**src/rtl/mux_onehot_pipe.sv**
```systemverilog
`default_nettype none
// ============================================================================
//  Module   : mux_onehot_pipe
//  Purpose  : N-channel, WIDTH-bit one-hot-select multiplexer with a
//             registered output stage, valid/ready handshake and a two-entry
//             skid buffer (OUT + SKID) for full throughput under backpressure.
//  Build    : define MUX_SEL_CHECK_EN to make a multi-hot select yield 0 and
//             raise the sticky sel_err flag. Without it, a multi-hot select
//             yields the OR of the selected channels, and sel_err is tied to 0.
//  Ports    : clk       - rising-edge clock
//             reset     - synchronous active-high reset
//             in_valid  - input beat valid
//             in_ready  - block can accept a beat (registered)
//             sel       - one-hot select, bit k selects channel k
//             d         - channel k at d[k*WIDTH +: WIDTH]
//             out_valid - y holds a valid result
//             out_ready - downstream consumes y
//             y         - selected word
//             err_clr   - clears sel_err (check build only)
//             sel_err   - sticky invalid-select flag
//  Revision : 1.0 - initial release
// ============================================================================
module mux_onehot_pipe #(
  parameter int WIDTH = 32,
  parameter int N     = 5
) (
  input  logic               clk,
  input  logic               reset,
  input  logic               in_valid,
  output logic               in_ready,
  input  logic [N-1:0]       sel,
  input  logic [N*WIDTH-1:0] d,
  output logic               out_valid,
  input  logic               out_ready,
  output logic [WIDTH-1:0]   y,
  input  logic               err_clr,
  output logic               sel_err
);

  logic             out_valid_q, out_valid_d;
  logic [WIDTH-1:0] out_data_q,  out_data_d;
  logic             skid_valid_q, skid_valid_d;
  logic [WIDTH-1:0] skid_data_q,  skid_data_d;

  logic             w_accept;
  logic             w_consume;
  logic [WIDTH-1:0] w_andor;
  logic [WIDTH-1:0] w_result;

  // AND-OR mux across all channels; sel == 0 naturally gives 0.
  always_comb begin
    w_andor = '0;
    for (int k = 0; k < N; k++) begin
      w_andor = w_andor | ({WIDTH{sel[k]}} & d[k*WIDTH +: WIDTH]);
    end
  end

`ifdef MUX_SEL_CHECK_EN
  logic w_multi;
  logic sel_err_q, sel_err_d;

  // More than one bit set: clearing the lowest set bit leaves something.
  assign w_multi  = |(sel & (sel - {{(N-1){1'b0}}, 1'b1}));
  assign w_result = w_multi ? '0 : w_andor;

  // Set has priority over clear when both happen in the same cycle.
  always_comb begin
    sel_err_d = sel_err_q;
    if (w_accept && w_multi) begin
      sel_err_d = 1'b1;
    end else if (err_clr) begin
      sel_err_d = 1'b0;
    end
  end

  always_ff @(posedge clk) begin
    if (reset) begin
      sel_err_q <= 1'b0;
    end else begin
      sel_err_q <= sel_err_d;
    end
  end

  assign sel_err = sel_err_q;
`else
  logic w_unused_err_clr;

  assign w_unused_err_clr = err_clr;
  assign w_result         = w_andor;
  assign sel_err          = 1'b0;
`endif

  // in_ready depends only on the SKID register, never on out_ready.
  assign w_accept  = in_valid && !skid_valid_q;
  assign w_consume = out_valid_q && out_ready;

  always_comb begin
    out_valid_d  = out_valid_q;
    out_data_d   = out_data_q;
    skid_valid_d = skid_valid_q;
    skid_data_d  = skid_data_q;

    if (w_consume && skid_valid_q) begin
      // Drain SKID into OUT; no accept can coincide since in_ready is low.
      out_valid_d  = 1'b1;
      out_data_d   = skid_data_q;
      skid_valid_d = 1'b0;
    end else if (w_accept) begin
      if (!out_valid_q || w_consume) begin
        out_valid_d = 1'b1;
        out_data_d  = w_result;
      end else begin
        skid_valid_d = 1'b1;
        skid_data_d  = w_result;
      end
    end else if (w_consume) begin
      out_valid_d = 1'b0;
    end
  end

  always_ff @(posedge clk) begin
    if (reset) begin
      out_valid_q  <= 1'b0;
      out_data_q   <= '0;
      skid_valid_q <= 1'b0;
      skid_data_q  <= '0;
    end else begin
      out_valid_q  <= out_valid_d;
      out_data_q   <= out_data_d;
      skid_valid_q <= skid_valid_d;
      skid_data_q  <= skid_data_d;
    end
  end

  assign in_ready  = !skid_valid_q;
  assign out_valid = out_valid_q;
  assign y         = out_data_q;

endmodule
`default_nettype wire

```
**config.mk**
```make
export PLATFORM = ihp-sg13g2
export DESIGN_NAME = mux_onehot_pipe
export DESIGN_NICKNAME = d
export VERILOG_FILES = /design/src/rtl/mux_onehot_pipe.sv
export SDC_FILE = /design/constraint.sdc
export NUM_CORES = 1
export LEC_CHECK = 0
export CORE_MARGIN = 17
export CORE_UTILIZATION = 60
export DETAILED_ROUTE_END_ITERATION = 12
export DONT_BUFFER_PORTS = 1
export GPL_ROUTABILITY_DRIVEN = 0
export PLACE_DENSITY_LB_ADDON = 0.1
export REMOVE_ABC_BUFFERS = 1
export SLEW_MARGIN = 10
export SYNTH_ARGS = -nofsm -noshare
export SYNTH_HDL_FRONTEND = slang
export SYNTH_SLANG_ARGS = --single-unit
```
**constraint.sdc**
```tcl
create_clock -name clk -period 1.1 [get_ports clk]
set_input_delay 0.165 -clock clk [delete_from_list [all_inputs] [get_ports clk]]
set_output_delay 0.165 -clock clk [all_outputs]
set_load 0.01 [all_outputs]
```
# --- Yosys cells after proc, flatten, opt, wreduce, memory -nomap -nowiden ---
# Cells that the tools add are included.
totals:
  in_bits: 170
  register_bits: 66
  rom_bits: 0
  mem_bits_rw: 0
  output_inout_bits: 35
  latch_bits: 0
  n_memories: 0
classes:
  eq_ne: 1
  magnitude_cmp: 0
  n_bitwise: 11
  reduce_logical: 14
  muxes: 7
  n_div: 0
  shifts: 0
  add_sub_neg: 0
  multipliers: 0
op_table:
  columns: ["cell", "n"]
  rows:
  - ["$and 32x32->32", 5]
  - ["$or 32x32->32", 4]
  - ["$mux 32", 3]
  - ["$reduce_and 2->1", 3]
  - ["$mux 1", 4]
  - ["$reduce_bool 2->1", 2]
  - ["$logic_and 1x1->1", 3]
  - ["$ne 3x1->1 const B", 1]
  - ["$reduce_and 3->1", 1]
  - ["$reduce_bool 3->1", 1]
  - ["$logic_not 1->1", 2]
  - ["$not 1->1", 2]
  - ["$reduce_or 2->1", 1]
  - ["$logic_or 1x1->1", 1]

# --- Depth between registers and ports, before layout ---
# Gate-level depths: netlist of the first run.
logic_depth:
  word_depth: 8
  depth_mapped: 6
  ltp_nobuf: 4

# --- Worst setup path before layout of the first run ---
# OpenSTA, ideal clock, no wires.
synth_timing:
  kind: "register -> register"
  start: "register out_valid_q, in the netlist out_valid"
  end: "register skid_data_q[10]"
  period_less_slack_ns: 0.897
  arrival_time_ns: 0.771
  required_ns: 0.974
  slack_ns: 0.203
  path_buffers: 2
  stages_incl_launch_ff: 7
  path_cell_list: "dfrbpq_1 -> nand2b_1 -> or2_1 -> buf_4 -> buf_8 -> nor2_1 -> nor3_1"
synth_via:
  elab_chain_cells: 4
synth_rtl:
  columns: ["element", "line", "text"]
  rows:
  - ["start, declared", "40", "logic out_valid_q, out_valid_d;"]
  - ["start signal, assigned", "128", "out_valid_q <= out_valid_d;"]
  - ["$logic_and 1x1->1 / $logic_not 1->1 (equally long branches)", "95, 109", null]
  - ["$logic_and 1x1->1 / $logic_or 1x1->1 (equally long branches)", "103, 109", null]
  - ["$not 1->1 (no line)", null, null]
  - ["$reduce_and 3->1 (no line) (*)", null, null]
  - ["end signal, assigned", "131", "skid_data_q <= skid_data_d;"]
  - ["end, declared", "43", "logic [WIDTH-1:0] skid_data_q, skid_data_d;"]
# Mark *: on every way between the ends. The rest lies on a longest branch, timed or not.
# A chain may end at the register's enable or synchronous reset.

# --- Worst setup path in the final report of the first run ---
layout_timing:
  start: "register skid_valid_q"
  end: "register out_data_q[29], in the netlist y[29]"
layout_via:
  elab_chain_cells: 4
layout_rtl:
  columns: ["element", "line", "text"]
  rows:
  - ["start, declared", "42", "logic skid_valid_q, skid_valid_d;"]
  - ["start signal, assigned", "130", "skid_valid_q <= skid_valid_d;"]
  - ["$logic_not 1->1", "94", "assign w_accept = in_valid && !skid_valid_q;"]
  - ["$logic_and 1x1->1", "94", null]
  - ["$reduce_bool 2->1 (no line)", null, null]
  - ["$reduce_and 2->1 (no line)", null, null]
  - ["end signal, assigned", "129", "out_data_q <= out_data_d;"]
  - ["end, declared", "41", "logic [WIDTH-1:0] out_data_q, out_data_d;"]
# Parallel ways exist; a longest one is shown, timed or not.

==> results of run 1 <==
power by group:
| part | switching [mW] | internal, mW |
|---|---|---|
| combinational | 0.210 | 0.157 |
| clock | 0.694 | 1.13 |
| sequential | 0.101 | 3.45 |
cells in the final DEF, fill, tap and decap left out, drive strengths merged:
cell type / n
dfrbpq: 66
mux2: 1
inv: 16
buf: 50
a21oi: 2
o21ai: 1
tiehi: 66
nand3: 32
or2: 1
a221oi: 1
a22oi: 96
nor3: 34
nor2b: 1
nor2: 65
tielo: 1
nand2: 98
dlygate4sd3: 1
nand2b: 2
area by class of cell:
type | count | area share
Clock buffer | 17 | 0.05233
Clock inverter | 14 | 0.01017
Inverter | 2 | 0.001453
Multi-Input combinational cell | 334 | 0.3966
Sequential cell | 66 | 0.4317
Tie cell | 67 | 0.06492
Timing Repair Buffer | 34 | 0.04288
worst max-delay path by stage:
stage,startpoint,end,slack (ps),cells past startpoint
after CTS,skid_valid_q$_SDFFE_PP0P_,skid_data_q[1]$_SDFFE_PP0P_,20,5
after detailed placement,skid_valid_q$_SDFFE_PP0P_,skid_data_q[1]$_SDFFE_PP0P_,40,5
after global routing,out_valid$_SDFFE_PP0P_,y[9]$_SDFFE_PP0P_,4,6
final,skid_valid_q$_SDFFE_PP0P_,y[29]$_SDFFE_PP0P_,80,6
after global placement,skid_valid_q$_SDFFE_PP0P_,skid_data_q[1]$_SDFFE_PP0P_,100,5
after floorplan,out_valid$_SDFFE_PP0P_,y[0]$_SDFFE_PP0P_,-60,4
state kept, by name, summed over array words and instances, names as in the netlist:
| register | flops |
|---|---|
| out_valid | 1 |
| skid_data_q | 32 |
| skid_valid_q | 1 |
| y | 32 |
per-stage QoR:
stage	TNS, ps	worst slack (ps)	hold WS, ps	instances	power (mW)
floorplan	-1950	-60.94	217.7	469	3.815
detailed placement	0	39.50	240.5	502	3.947
global route	0	4.128	-116.5	534	5.962
global placement	0	97.33	239.2	502	3.928
CTS	0	24.42	-103.7	534	5.788
finish	0	83.56	-101.9	534	5.749
synth_stat cells:
master,n
nor2_2,1
dfrbpq_1,66
tiehi,1
nor2b_2,1
or2_1,1
a21oi_1,1
o21ai_1,1
nand2b_2,1
nor3_2,2
a21oi_2,1
nand2_2,2
buf_2,14
mux2_1,1
buf_8,9
nor3_1,32
nand2_1,96
nand3_1,32
buf_4,1
nor2_1,64
a22oi_1,96
nand2b_1,1
buf_1,16
inv_1,2
buf_16,1
a221oi_1,1
tielo,1
critical path: stages, from the launching register on:
cell and delay [ps]:
dfrbpq_1 220, mux2_1 200, a21oi_2 90, buf_2 110, buf_1 140, a22oi_1 110
nand2_1 50
layer usage:
metal   GRT usage  vias up
Metal1          -     1731
Metal2     0.2831     1477
Metal3     0.1679       74
Metal4  0.0009476        0
Metal5          0        -
kinds of logic after synthesis:
kind of cell | share of synthesized area
mux | 0.002695
flops | 0.4802
compound gates | 0.1617
buf+inv | 0.07815
simple gates | 0.2751
other cells | 0.002156
timing repair:
| action | in CTS | in global routing |
|---|---|---|
| setup endpoints to repair | 0 | 20 |
| endpoints found under the hold margin | 34 | 33 |
| gates resized for setup | 0 | 2 |
==> results.toml, run 1 <==
[status]
status = "finished with violations"
violations = "negative hold slack, max-fanout violations"

[worst_hold_path]
holdPathEnd = "skid_valid_q$_SDFFE_PP0P_"
min_from = "reset"
min_path_type = "in -> reg"
hold_path_depth = 1

[routing]
routed_wl_mm = 15.98
drt_iter0_drc = 216
vias = 3282
metal2_length_mm = 8.674
drcViolationCount = 0
via_per_inst = 6.146
ant_nets = 0
wl_metal3_mm = 6.978
dr_wl_metal4_um = 331
wl_per_cell_um = 29.93
dr.pass1.iters = 4
top_layer = "Metal4"

[setup_path]
r2r-end = "y[29]$_SDFFE_PP0P_"
cp-start-kind = "flop"
r2r-start = "skid_valid_q$_SDFFE_PP0P_"
arrival_ps = 1230
required_ps = 1310
r2r_setup_slack_ps = 80
ff2ff_path_depth = 6
cp_max_fo = 5
end_kind = "flop"
crit_type = "reg -> reg"

[floorplan]
initial_core_util = 0.6251
taps = 0
ios = 205
core_um2 = 10780
dieArea_um2 = 19590
num_rows = 27
fp.dieH_um = 140.0
die_w_um = 140.0

[finish]
seq_area_um2 = 3233
syn2layout_area_growth_pct = 11.18
finish.utilization = 0.6949
antenna_cells = 0
drive_gt1_frac = 0.08052
n_fill_cell = 541
design_area_um2 = 7490
multiInputGateArea_um2 = 2970
fin_nets = 692

[global_routing]
grt_max_degree = 38
grt_pass1_vias = 3363
grt_pass1_wl_mm = 23.84
antenna_found_initial = 0
grt_use_total = 0.1095
grt-ovfl-total = 0

[clock_network]
clock_latency_ps = 330
cts_buffers = 17
cts-root-buf = "buf_4"
h-tree-depth = 4
clock_path_buffers = 2
clkTransAtPathRegs_ps = 30
clock-sinks = 66
cts_tree = "done"
cts_hold_buf = 1
cts_setup_buffers = 0

[timing]
fmax_mhz = 983.8
rsz0062_at_grt = "false"
finalClockSkew_ps = 3.650
slew_headroom = 0.9255
slew_violations = 0
hold_viol = 33
min_period_over_period = 0.9240
fin_crit_ps = 1016
setup_viol_count_final = 0
worst_slew_pin_slew_ps = 186.8
holdWs_ps = -101.9
drv_fanout = 1

[logic_synthesis]
synth_area_um2 = 6737
synth_cells = 445
yosysUniqueCellTypes = 26
synth_warnings = 1
syn_avg_cell_area_um2 = 15.14
synth.area.top_cells = "dfrbpq_1, a22oi_1, nand2_1"
ys_seq_elements = 66
synth_seq_area_share = 0.4802
yosys.area.top_type_share = 0.4802
yosysTopAreaCell = "dfrbpq_1"

[place]
io_buffers = 0
dpl.hpwl_mm = 12.46
place_area_um2 = 6998

[job]
drv_cap = 0

[power]
powerDensity_nw_per_um2 = 767.6
p_leak_nw = 239.0
ir_drop_uv = 10950
Note: power is estimated with default switching activity, not from simulation.
==> run 2: changes to the inputs <==
Settings changed: SETUP_SLACK_MARGIN from default to 0.4.
==> run 2 against run 1 <==
- the run still ends with negative hold slack, max-fanout violations unresolved
- cell area is 18% higher
- power rose by 4.9%
- worst hold slack got worse by 11 ps
- global-route usage is 0.64 points higher
- sequential share of layout area shrank 6.0 points
- setup slack better by 6.7 ps
- clock skew decreased by 1.2 ps
- cell count rose by 2.8%
- sequential cell count is the same
- highest routed layer is now Metal5
==> results.toml, run 2 (same netlist as run 1, synthesis figures left out) <==
[global_routing]
antenna_found_initial = 0
grt_max_degree = 38
grt_pass1_vias = 3476
grt-ovfl-total = 0
grt_use_total = 0.1160
grt_pass1_wl_mm = 25.12

[timing]
setup_viol_count_final = 0
min_period_over_period = 0.9179
fmax_mhz = 990.4
rsz0062_at_grt = "true"
finalClockSkew_ps = 2.489
holdWs_ps = -112.8
worst_slew_pin_slew_ps = 194.0
hold_viol = 34
slew_violations = 0
slew_headroom = 0.9226
drv_fanout = 1
fin_crit_ps = 1010

[worst_hold_path]
min_path_type = "in -> reg"

[routing]
vias = 3572
dr.pass1.iters = 4
drcViolationCount = 0
ant_nets = 0
via_per_inst = 6.506
wl_per_cell_um = 33.54
dr_wl_metal4_um = 885
routed_wl_mm = 18.42
metal2_length_mm = 9.924
wl_metal3_mm = 7.586
drt_iter0_drc = 273

[place]
io_buffers = 0
dpl.hpwl_mm = 12.46
dp.cells = 502

[floorplan]
ios = 205
core_um2 = 10780
dieArea_um2 = 19590
num_rows = 27
die_w_um = 140.0
taps = 0
fp.dieH_um = 140.0
initial_core_util = 0.6251

[setup_path]
arrival_ps = 1230
crit_chain = "nand2b_1 > buf_2 > a21oi_2 > buf_8 > buf_16 > a22oi_1 > nand2_1"
required_ps = 1320
end_kind = "flop"
crit_type = "reg -> reg"
cp-start-kind = "flop"
cp_max_fo = 7
cpPeakStageDelay_ps = 220
cp_slowest_cell = "dfrbpq_2"

[clock_network]
cts_buffers = 17
h-tree-depth = 4
clock-sinks = 66
cts-root-buf = "buf_4"
clock_path_buffers = 2
clkTransAtPathRegs_ps = 30
clock_latency_ps = 330
cts_tree = "done"

[status]
violations = "negative hold slack, max-fanout violations"
status = "finished with violations"

[job]
drv_cap = 0

[power]
ir_drop_uv = 9739
p_leak_nw = 203.9
powerDensity_nw_per_um2 = 681.2

[finish]
fin_nets = 707
final_common_cell = "a22oi_1"
syn2layout_area_growth_pct = 31.46
layoutNonFillerInstCount = 549
n_fill_cell = 381
final_cell_mix = "a22oi_1, nand2_1, tiehi"
antenna_cells = 0
drive_gt1_frac = 0.3224
run 2: layout make-up:
cell class / count / area [um^2] / area share
inverters: 2 / 10.89 / 0.001229
tie cells: 67 / 486.3 / 0.05491
clock buffers: 17 / 391.9 / 0.04425
flip-flops and latches: 66 / 3295 / 0.3721
clock inverters: 14 / 76.20 / 0.008605
multi-input cells: 334 / 3339 / 0.3770
repair buffers: 49 / 1257 / 0.1420
run 2: worst max-delay path: cells and delay by family (launching register included):
family	cells	cell delay (ps)
flops	1	220
buf+inv	3	320
simple gates	2	160
compound gates	2	190
run 2: worst paths after layout:
check	startpoint	end	slack [ps]	depth (start not counted)
worst max-delay path	out_valid$_SDFFE_PP0P_	y[1]$_SDFFE_PP0P_	90	7
worst min-delay path	reset	out_valid$_SDFFE_PP0P_	-110	1
worst max register to register	out_valid$_SDFFE_PP0P_	y[1]$_SDFFE_PP0P_	90	7
worst min register to register	skid_data_q[9]$_SDFFE_PP0P_	skid_data_q[9]$_SDFFE_PP0P_	320	2
run 2: what timing repair did:
action,CTS,global route
hold endpoints to repair,34,34
pin swaps,25,84
cloned,0,0
gates resized for setup,83,105
setup buffers,12,3
setup endpoints to repair,99,99
run 2: stage by stage:
step / power (mW) / setup WS (ps) / setup TNS (ps) / area [um^2] / util
after floorplan: 3.815 / -60.94 / -1950 / 6693 / -
after global placement: 3.928 / 97.33 / 0 / 6998 / 0.6493
after global routing: 6.231 / 20.53 / 0 / 8856 / 0.8217
final: 6.033 / 90.28 / 0 / 8856 / 0.8217
after detailed placement: 3.947 / 39.50 / 0 / 6998 / 0.6493
after CTS: 5.916 / 151.6 / 0 / 7994 / 0.7418
run 2: routing by layer:
metal   vias to the layer above  track usage  part of all wire
Metal4                       10     0.003791             0.048
Metal2                     1644       0.3011              0.54
Metal5                        -            0            0.0011
Metal1                     1767            -                 -
Metal3                      151       0.1746              0.41
run 2: power breakdown:
group | switching (mW) | internal [mW]
registers | 0.105 | 3.49
logic | 0.285 | 0.308
clock network | 0.714 | 1.13
total | 1.10 | 4.93
==> run 3: changes to the inputs <==
Settings changed: CELL_PAD_IN_SITES_DETAIL_PLACEMENT from default to 1, CELL_PAD_IN_SITES_GLOBAL_PLACEMENT from default to 2, CORE_UTILIZATION 60 to 37.
==> run 3 against run 2 <==
- the flow still finishes with violations (negative hold slack, max-fanout violations)
- power increased by 0.32%
- cell count rose by 0.73%
- clock power about the same
- sequential share of layout area about the same
- worst hold slack improved by 1.1 ps
- sequential power is essentially flat
- maximum frequency is 3.3% higher
- first-iteration DRC count is 51% lower
- die area is 46% higher
- register-to-register slack improved by 30 ps
- largest power group unchanged
- highest routed layer unchanged
==> results.toml, run 3 (same netlist as run 1, synthesis figures left out) <==
[finish]
finish.utilization = 0.4979
final_common_cell = "a22oi_1"
antenna_cells = 0
drive_gt1_frac = 0.3165
syn2layout_area_growth_pct = 31.40
layoutNonFillerInstCount = 553
final_cell_mix = "a22oi_1, nand2_1, tiehi"
n_fill_cell = 1212
fin_nets = 711

[global_routing]
grt-ovfl-total = 0
grt_use_total = 0.08931
antenna_found_initial = 0
grt_max_degree = 38
grt_pass1_vias = 3725
grt_pass1_wl_mm = 28.31

[setup_path]
cp_max_fo = 5
required_ps = 1320
arrival_ps = 1190
crit_type = "reg -> reg"
path_buf_inv = 2
r2r_setup_slack_ps = 120
cp_slowest_cell = "dfrbpq_2"
r2r-start = "out_valid$_SDFFE_PP0P_"
end_kind = "flop"
ff2ff_path_depth = 6
crit_path_frequent_cell = "buf_8"
path_delay_family = "simple AND/OR/NAND/NOR gates"
crit_chain = "nand2b_1 > or2_1 > buf_8 > buf_8 > nor2_2 > nor3_2"
r2r-end = "skid_data_q[4]$_SDFFE_PP0P_"
cpPeakStageDelay_ps = 220
cp-start-kind = "flop"

[timing]
drv_fanout = 1
holdWs_ps = -111.8
setup_viol_count_final = 0
tns_ps = 0
fmax_mhz = 1023
fin_crit_ps = 977.1
worst_slew_pin_slew_ps = 221.2
slew_violations = 0
min_period_over_period = 0.8882
hold_viol = 34
finalClockSkew_ps = 6.661
rsz0062_at_grt = "true"
slew_headroom = 0.9118

[place]
dpl.hpwl_mm = 13.84
io_buffers = 0
dp.cells = 498

[worst_hold_path]
hold_path_depth = 1
min_path_type = "in -> reg"
holdPathEnd = "skid_data_q[22]$_SDFFE_PP0P_"
min_from = "reset"

[routing]
routed_wl_mm = 19.60
dr.pass1.iters = 4
drcViolationCount = 0
vias = 3363
wl_per_cell_um = 35.44
via_per_inst = 6.081
drt_iter0_drc = 133
ant_nets = 0

[power]
seqPwrFrac = 0.594
p_sw_mw = 1.123
p_comb_frac = 0.097
p_int_mw = 4.928
power.total_mw = 6.052
swShare = 0.1856
p_leak_nw = 572.7
ir_drop_uv = 20970
clkPwrFrac = 0.309
powerDensity_nw_per_um2 = 683.7

[floorplan]
dieArea_um2 = 28540
num_rows = 35
initial_core_util = 0.3789
core_um2 = 17780
fp.dieH_um = 168.9
taps = 0
die_w_um = 168.9
ios = 205

[clock_network]
clock_latency_ps = 330
clock-sinks = 66
clkTransAtPathRegs_ps = 40
cts_tree = "done"
cts-root-buf = "buf_4"
clock_path_buffers = 2
cts_buffers = 17
h-tree-depth = 4

[job]
drv_cap = 0

[status]
violations = "negative hold slack, max-fanout violations"
status = "finished with violations"
-- run 3: worst reg2reg max path, stage by stage, from the launching register on --
cell and delay, ps:
dfrbpq_2 220, nand2b_1 140, or2_1 190, buf_8 120, buf_8 90, nor2_2 60, nor3_2 50
-- run 3: power groups by stage --
stage	clock (mW)	sequential, mW	combinational, mW
CTS	1.91	3.60	0.516
floorplan	0	3.55	0.263
finish	1.87	3.59	0.589
global placement	0	3.59	0.351
global route	2.04	3.61	0.649
detailed placement	0	3.60	0.362
-- run 3: worst max-delay path by stage --
stage / from / endpoint / slack [ps] / depth (start not counted)
after floorplan: out_valid$_SDFFE_PP0P_ / y[0]$_SDFFE_PP0P_ / -60 / 4
final: out_valid$_SDFFE_PP0P_ / skid_data_q[4]$_SDFFE_PP0P_ / 120 / 6
after CTS: skid_valid_q$_SDFFE_PP0P_ / skid_data_q[25]$_SDFFE_PP0P_ / 150 / 6
after global routing: skid_valid_q$_SDFFE_PP0P_ / y[19]$_SDFFE_PP0P_ / 50 / 6
after detailed placement: skid_valid_q$_SDFFE_PP0P_ / y[29]$_SDFFE_PP0P_ / 50 / 5
after global placement: skid_valid_q$_SDFFE_PP0P_ / y[29]$_SDFFE_PP0P_ / 60 / 5
-- run 3: area by class of cell --
cell class                 count  area, um^2  share of cell area
clock inverter                14       76.20            0.008608
timing repair buffer          53        1325              0.1496
clock buffer                  17       391.9             0.04427
tie                           67       486.3             0.05493
sequential                    66        3293              0.3720
inverter                       2       16.33            0.001845
multi-input combinational    334        3264              0.3687
-- run 3: metal layers --
layer,wire length [um],GRT usage
Metal2,11030,0.2250
Metal3,8367,0.1417
Metal4,196,0
Metal5,6,0
-- run 3: stage by stage --
stage                     hold WS [ps]  area, um^2  setup slack, ps
after floorplan                  217.7        6693           -60.94
after global placement           242.9        7009            56.46
after detailed placement         244.6        7009            45.09
after CTS                       -108.2        8441            150.1
after global routing            -141.5        8852            54.28
final                           -111.8        8852            122.9
-- run 3: timing repair --
| item | CTS | global route |
|---|---|---|
| endpoints found under the hold margin | 34 | 34 |
| endpoints found under the setup margin | 99 | 98 |
| pin swaps | 23 | 58 |
| gates resized for setup | 153 | 36 |
| setup buffers | 12 | 12 |
